$ cat config.mk
export PLATFORM = asap7
export DESIGN_NAME = pkt_ingress_arbiter
export DESIGN_NICKNAME = d
export VERILOG_FILES = /design/src/rtl/pkt_ingress_arbiter.sv
export SDC_FILE = /design/constraint.sdc
export NUM_CORES = 1
export LEC_CHECK = 0
export BUFFER_PORTS_ARGS = -buffer_cell BUFx2_ASAP7_75t_R
export CAP_MARGIN = 15
export CORE_ASPECT_RATIO = 1.4
export CORE_UTILIZATION = 46
export CORNER = BC
export DETAILED_ROUTE_END_ITERATION = 7
export GPL_TIMING_DRIVEN = 1
export PLACE_DENSITY = 0.83
export SYNTH_ARGS = -nofsm -noshare
export SYNTH_HDL_FRONTEND = slang
export SYNTH_SLANG_ARGS = --single-unit
$ cat constraint.sdc
# times in ps, capacitances in fF
create_clock -name clk -period 260 [get_ports clk]
set_clock_uncertainty 10 [all_clocks]
set_input_delay 52 -clock clk [delete_from_list [all_inputs] [get_ports clk]]
set_output_delay 52 -clock clk [all_outputs]
set_load 1 [all_outputs]
$ cat src/rtl/pkt_ingress_arbiter.sv
// rtl/pkt_ingress_arbiter.sv - round-robin, packet-locked arbiter onto the parser input
//
// Ports:
//   clk, rst          clock (rising edge), asynchronous active-high reset
//   req_valid/ready   per-source handshake, N bits
//   req_data          N packed 32-bit source words, source i at [32*i +: 32]
//   parser_data_out   granted source word towards the parser
//   parser_valid_out  granted source valid towards the parser
//   parser_ready_in   parser ready
//   fifo_almost_full  blocks the start of a new packet
//   grant_id          current/last granted source
//   busy              packet in progress
//   pkt_done          one-cycle pulse after the last word of a packet
//   pkt_cnt           completed packet count, wraps
module pkt_ingress_arbiter #(
   parameter int N         = 4,
   parameter int PKT_WORDS = 24,
   parameter int GW        = $clog2(N)
) (
   input  logic            clk,
   input  logic            rst,
   input  logic [N-1:0]    req_valid,
   input  logic [N*32-1:0] req_data,
   output logic [N-1:0]    req_ready,
   output logic [31:0]     parser_data_out,
   output logic            parser_valid_out,
   input  logic            parser_ready_in,
   input  logic            fifo_almost_full,
   output logic [GW-1:0]   grant_id,
   output logic            busy,
   output logic            pkt_done,
   output logic [15:0]     pkt_cnt
);

   localparam int CW = $clog2(PKT_WORDS + 1);

   typedef enum logic {IDLE, XFER} state_t;

   state_t          state;
   logic [CW-1:0]   word_cnt;
   logic [GW-1:0]   next_grant;
   logic [GW-1:0]   cand;
   logic            found;
   logic [31:0]     sel_data;
   logic            sel_valid;
   logic            xfer;
   logic            last_word;

   // Round-robin search starting one past the last grant, wrapping modulo N.
   always_comb begin
      next_grant = grant_id;
      found      = 1'b0;
      cand       = '0;
      for (int k = 1; k <= N; k++) begin
         cand = GW'((int'(grant_id) + k) % N);
         if (!found && req_valid[cand]) begin
            next_grant = cand;
            found      = 1'b1;
         end
      end
   end

   // Granted source word/valid mux.
   always_comb begin
      sel_data  = '0;
      sel_valid = 1'b0;
      for (int i = 0; i < N; i++) begin
         if (grant_id == GW'(i)) begin
            sel_data  = req_data[32*i +: 32];
            sel_valid = req_valid[i];
         end
      end
   end

   assign xfer      = (state == XFER) && sel_valid && parser_ready_in;
   assign last_word = (word_cnt == CW'(PKT_WORDS - 1));
   assign busy      = (state == XFER);

   // Pass-through only while a packet is locked; valid never depends on parser ready.
   always_comb begin
      req_ready        = '0;
      parser_valid_out = 1'b0;
      parser_data_out  = '0;
      if (!rst && state == XFER) begin
         parser_data_out     = sel_data;
         parser_valid_out    = sel_valid;
         req_ready[grant_id] = parser_ready_in;
      end
   end

   always_ff @(posedge clk or posedge rst) begin
      if (rst) begin
         state    <= IDLE;
         grant_id <= GW'(N - 1);
         word_cnt <= '0;
         pkt_done <= 1'b0;
         pkt_cnt  <= '0;
      end else begin
         pkt_done <= 1'b0;
         case (state)
            IDLE: begin
               if (|req_valid && !fifo_almost_full) begin
                  grant_id <= next_grant;
                  state    <= XFER;
               end
            end
            XFER: begin
               // Almost-full and other requesters are ignored until the packet ends.
               if (xfer) begin
                  if (last_word) begin
                     word_cnt <= '0;
                     state    <= IDLE;
                     pkt_done <= 1'b1;
                     pkt_cnt  <= pkt_cnt + 16'd1;
                  end else begin
                     word_cnt <= word_cnt + CW'(1);
                  end
               end
            end
            default: state <= IDLE;
         endcase
      end
   end

endmodule

==> results.ini, run 1 <==
[timing]
hold_violations = 0
final.setup.tns_ps = -543
rsz0062_at_grt = true
finalWorstSetupSlack_ps = -19.5
period_share_pct = 107
max_freq_mhz = 3580
tightest_slew_ps = 77.1
whs_ps = 27.5
final-max-slew-violation-count = 0
slew_headroom_pct = 75.9
period_minus_slack_ps = 279
setup_viol = 33

[synthesis]
synth_area_per_cell_um2 = 0.111
synthFlopType = DFFASRHQNx1
synthTopCellsByArea = DFFASRHQNx1, AO21x1, AND2x2
async_flop_share_pct = 100
syn-cell-area_um2 = 41.2
synth_largest_area_cell = DFFASRHQNx1
synth_seq_area_share_pct = 23.0
ys_seq_elements = 25
syn_inst = 371
synth.top_cell.area_share_pct = 23.0
synth_cell_types = 23
yosys_warnings = 1

[floorplanning]
fp.dieH_um = 13.2
ios = 193
die_x_um = 10.0
core_um2 = 87.9
die_area_um2 = 132
num_rows = 41
initial_core_util_pct = 46.9

[critical_path]
cp_data_required_time_ps = 198
path_max_fanout = 22
setup.worst_path.class = reg2out
rrSetupSlack_ps = 0.1
critPathLaunch = grant_id[1]
timing.rr.start = grant_id[1]
start_kind = flop
crit_path_end_kind = output port
worstPathArrival_ps = 217

[drt]
vias_per_cell = 6.58
wl_m3_um = 651
wirelength_m2_um = 388
wl_m4_um = 211
drc = 0
route.vias.total = 4390
drt_iter0_markers = 80
finalWirelength_um = 1360
wl_per_cell_um = 2.04
firstDrtPassIters = 4
drtAntennaViolNets = 0

[flow_run]
drv_cap = 0

[layout]
multi_input_area_um2 = 28.5
drive_above_1_share_pct = 64.1
fillers = 496
fin_cells = 667
regArea_um2 = 9.48
syn_to_final_growth_pct = 46.6
final_util_pct = 68.8
nNetsFinal = 722
n_antenna_cell = 0

[power_and_ir_drop]
vdd_drop_max_mv = 6.44
p_per_area_mw_per_mm2 = 24900
p_leak_nw = 38.8

[place]
port_buffers = 192
pre_cts_ws_ps = 12.8
dp_hpwl_um = 1060
dpl.cell_count = 652
gp_routability_congestion = 0.582

[cts]
clock_latency_ps = 40
path_clk_slew_ps = 19
cts_buffer_depth = 2
clockRootBuffer = BUFx4
ctsHoldBuffers = 0
cts_tree = built
cts_sinks = 25
h-tree-depth = 1
numCtsBuffers = 3

[run_status]
violations = negative setup slack
status = finished, violations left

[global_routing]
overflow = 0
grt_usage_pct = 11.9
grt_max_degree = 38
grt_pass1_wl_um = 2050
grt_pass1_vias = 4141

[hold_path]
hp-class = in2async

## logic make-up after synthesis
| logic type | after synthesis | share of synthesized area [%] |
|---|---|---|
| flops | 25 | 23.0 |
| buf+inv | 61 | 8.95 |
| compound gates | 115 | 27.6 |
| simple gates | 151 | 33.1 |
| xor+xnor | 18 | 7.28 |
| other cells | 1 | 0.106 |
## power breakdown
part           internal (W)   total, W  switching (W)
sequential         0.000156   0.000190      0.0000343
combinational      0.000731    0.00124       0.000509
clock             0.0000328  0.0000745      0.0000416
## sequential cells by signal, summed over array words and instances (netlist names)
register and cells:
pkt_cnt 16, busy 1, grant_id 2, pkt_done 1, word_cnt 5
## layout make-up
cell class,count,area share (%)
inverters,30,2.24
repair buffers,217,28.6
well taps,82,3.96
multi-input cells,284,47.1
flip-flops and latches,25,15.7
clock buffers,4,0.627
tie cells,25,1.81
## worst max-delay path: stages, from the launching register on
cell	delay [ps]
DFFASRHQNx1	48
BUFx6f	22
BUFx12f	17
AND2x2	17
AO21x1	15
OR2x2	15
OA211x2	24
BUFx2	15
## timing repair
item	in CTS	in global routing
gates resized for setup	9	27
cloned	2	3
pin swaps	0	11
setup buffers	5	1
endpoints found under the setup margin	32	33
## metal layers
metal / global-route usage, % / up-vias / part of all wire [%]
M7: 0 / - / 0
M6: 0 / 0 / 0
M5: 5.17 / 0 / 8.1
M4: 3.39 / 112 / 16
M3: 24.3 / 406 / 48
M2: 25.2 / 2217 / 29
M1: - / 1655 / -
## path summary, 6_finish.rpt
kind                                             to  cells past startpoint
worst max-delay path            parser_data_out[17]                      7
worst min-delay path                    word_cnt[1]                      3
worst max register to register          pkt_cnt[11]                      9
worst min register to register          word_cnt[3]                      1
max in group asynchronous               grant_id[0]                      3
min in group clk                               busy                      4
## through the flow
stage / cell area [um2] / total power (W)
after floorplan: 42.3 / 0.00106
after global placement: 57.8 / 0.00129
after detailed placement: 57.8 / 0.00131
after CTS: 59.2 / 0.00144
after global routing: 60.4 / 0.00156
final: 60.4 / 0.00151
## cells in the final DEF (no fill, tap or decap)
cell type	count
AND2x4	8
BUFx6f	6
AO221x1	1
OAI21x1	4
INVx4	1
AND2x2	59
OR2x2	34
BUFx12f	3
TIEHIx1	25
NOR2x1	5
AO21x1	68
BUFx4f	1
OA21x2	6
BUFx3	23
OA211x2	36
BUFx4	5
NOR3x1	1
XOR2x2	2
INVx1	29
DFFASRHQNx1	25
XNOR2x2	8
OR3x1	14
BUFx2	183
AND3x1	6
XNOR2x1	8
OR5x1	7
OR4x1	11
NAND2x1	6
## synth_stat cells (all sizes together) (5+ instances only)
cell type	instances
AO21	68
AND2	67
OA211	36
OR2	34
BUF	31
INV	30
DFFASRHQN	25
XNOR2	16
OR3	14
OR4	11
OR5	7
AND3	6
NAND2	6
OA21	6
NOR2	5
(Power assumes the default switching activity.)
==> run 2, diff against run 1 <==
- CAP_MARGIN: 15 -> 20
- CORE_UTILIZATION: 46 -> 42
- CTS_BUF_LIST: not set -> BUFx4_ASAP7_75t_R BUFx8_ASAP7_75t_R BUFx16f_ASAP7_75t_R
- PLACE_DENSITY: 0.83 -> 0.8
- clock period: 260 -> 250 ps (I/O delays scaled with it)
==> run 2 against run 1 <==
  * The flow still finishes with violations (negative setup slack)
  * Non-clock buffer count is 4 higher
  * Sequential cell count unchanged
  * Count of clock-buffer cells in the layout decreased by 1
==> results.ini, run 2 (same netlist as run 1, synthesis figures left out) <==
[critical_path]
path_cells = BUFx3 > BUFx12f > AND2x2 > AO21x1 > OR2x2 > OA211x2 > BUFx3
rrSetupSlack_ps = -22  ; -23 ps
cp_data_required_time_ps = 190  ; -8 ps
worstPathArrival_ps = 214  ; -3 ps
crit_buf_inv = 3  ; unchanged
path_max_fanout = 11  ; -50%
slowest_stage = DFFASRHQNx1
timing.rr.start = grant_id[1]
reg2reg_to = pkt_cnt[11]
max_stage_delay_ps = 48  ; about the same
start_kind = flop
setup.worst_path.class = reg2out
crit_path_end_kind = output port
cpMostUsedCell = BUFx3
crit_family = buffers and inverters
reg2reg_depth = 10  ; +1

[layout]
layout_common_cells = BUFx2, AO21x1, AND2x2
multi_input_area_um2 = 28.5  ; about the same
fin_cells = 675  ; +1.2%
layout_commonest_cell = BUFx2
nNetsFinal = 726  ; +0.55%
drive_above_1_share_pct = 64.7  ; +0.58 points
regArea_um2 = 9.48  ; unchanged
top_register = pkt_cnt
reg_top3 = pkt_cnt x16, word_cnt x5, grant_id x2
n_antenna_cell = 0  ; unchanged
syn_to_final_growth_pct = 50.0
fillers = 543  ; +9.5%
largest_register_ff_count = 16  ; unchanged

[global_routing]
grt_max_degree = 41  ; +7.9%
overflow = 0  ; unchanged
grt_usage_pct = 10.7  ; -1.2 points
grt_pass1_vias = 4095  ; -1.1%
grt_pass1_wl_um = 2010  ; -1.8%

[cts]
cts_tree = built
path_clk_slew_ps = 21  ; +3 ps
clockRootBuffer = BUFx4
h-tree-depth = 1  ; unchanged
clock_latency_ps = 41  ; about the same
numCtsBuffers = 3  ; unchanged
cts_sinks = 25  ; unchanged
ctsHoldBuffers = 0  ; unchanged
cts_buffer_depth = 2  ; unchanged

[place]
dp_hpwl_um = 991  ; -6.2%
gp_routability_congestion = 0.566  ; -2.9%
dpl.cell_count = 654  ; +0.31%
port_buffers = 192  ; unchanged

[timing]
max_freq_mhz = 3650
period_minus_slack_ps = 274
finalWorstSetupSlack_ps = -24.1  ; -4.57 ps
whs_ps = 24.0  ; -3.50 ps
final.setup.tns_ps = -1011  ; -468 ps
rsz0062_at_grt = true
tightest_slew_ps = 58.4  ; -18.7 ps
slew_headroom_pct = 81.8  ; +5.8 points
hold_violations = 0  ; unchanged
period_share_pct = 110
setup_viol = 52  ; +58%
final-max-slew-violation-count = 0  ; unchanged

[drt]
drc = 0  ; unchanged
vias_per_cell = 6.62  ; +0.53%
drt_iter0_markers = 133  ; +66%
route.vias.total = 4466  ; +1.7%
wl_per_cell_um = 2.00  ; -2.1%
firstDrtPassIters = 3  ; -1
drtAntennaViolNets = 0  ; unchanged
finalWirelength_um = 1350  ; -0.96%

[hold_path]
hp-class = in2async

[power_and_ir_drop]
p_leak_nw = 40.7  ; +5.1%
total_power_w = 0.00164  ; +9.1%
vdd_drop_max_mv = 7.61  ; +18%
p_per_area_mw_per_mm2 = 26600  ; +6.6%

[floorplanning]
initial_core_util_pct = 42.7  ; -4.2 points
fp.dieH_um = 13.7  ; +3.9%
num_rows = 43  ; +4.9%
die_x_um = 10.4  ; +3.7%
core_um2 = 96.5  ; +9.9%
ios = 193  ; unchanged
die_area_um2 = 142  ; +7.8%

[run_status]
violations = negative setup slack
status = finished, violations left

[flow_run]
drv_cap = 0  ; unchanged

## run 2: cell types whose count changed in the layout (fill, tap and decap cells not counted), sizes merged
| cell | previous run | this run |
|---|---|---|
| BUF | 221 | 224 |
| INV | 30 | 31 |
## run 2: layout make-up
| class | count | share of cell area [%] |
|---|---|---|
| multi-input combinational | 284 | 46.1 |
| timing repair buffer | 221 | 29.9 |
| sequential | 25 | 15.3 |
| tie | 25 | 1.77 |
| tap | 86 | 4.05 |
| clock inverter | 1 | 0.141 |
| inverter | 30 | 2.26 |
| clock buffer | 3 | 0.495 |
## run 2: power breakdown
part	switching, W	total [W]	leakage [nW]	internal [W]
sequential	0.0000351	0.000197	2.71	0.000162
clock	0.0000486	0.0000802	0.294	0.0000316
combinational	0.000544	0.00137	37.7	0.000821
total	0.000628	0.00164	40.7	0.00101
## run 2: tightest hold or removal path: stages
cell and delay (ps):
BUFx2 12, INVx1 7, BUFx3 30
## run 2: through the flow
step | setup WS (ps) | cell area, um2 | util [%]
final | -24.1 | 61.8 | 64.1
after global routing | -31.0 | 61.8 | 64.1
after CTS | -20.9 | 60.6 | 62.7
after detailed placement | 9.08 | 57.8 | 59.8
after global placement | 11.0 | 57.8 | 59.8
after floorplan | 9.85 | 42.3 | -
## run 2: worst max path at each step
stage | slack [ps] | cells after the start | from | endpoint
floorplan | 10 | 6 | grant_id[1] | parser_data_out[25]
global placement | 11 | 8 | grant_id[1] | pkt_cnt[0]
detailed placement | 9 | 8 | grant_id[1] | pkt_cnt[0]
CTS | -21 | 7 | grant_id[1] | parser_data_out[14]
global route | -31 | 7 | grant_id[1] | parser_data_out[17]
finish | -24 | 7 | grant_id[1] | parser_data_out[5]
## run 2: per-layer routing
metal	share of wire [%]	GRT usage, %	wire [um]
M7	0	0	0
M6	0	0	0
M5	5.8	4.12	78
M4	16	2.81	211
M3	47	20.9	627
M2	32	24.4	430
## run 2: what timing repair did
action | 4_1_cts | 5_1_grt
gates cloned | 5 | 4
pin swaps | 16 | 17
endpoints found under the setup margin | 34 | 57
gates resized for setup | 48 | 32
setup buffers | 7 | 2
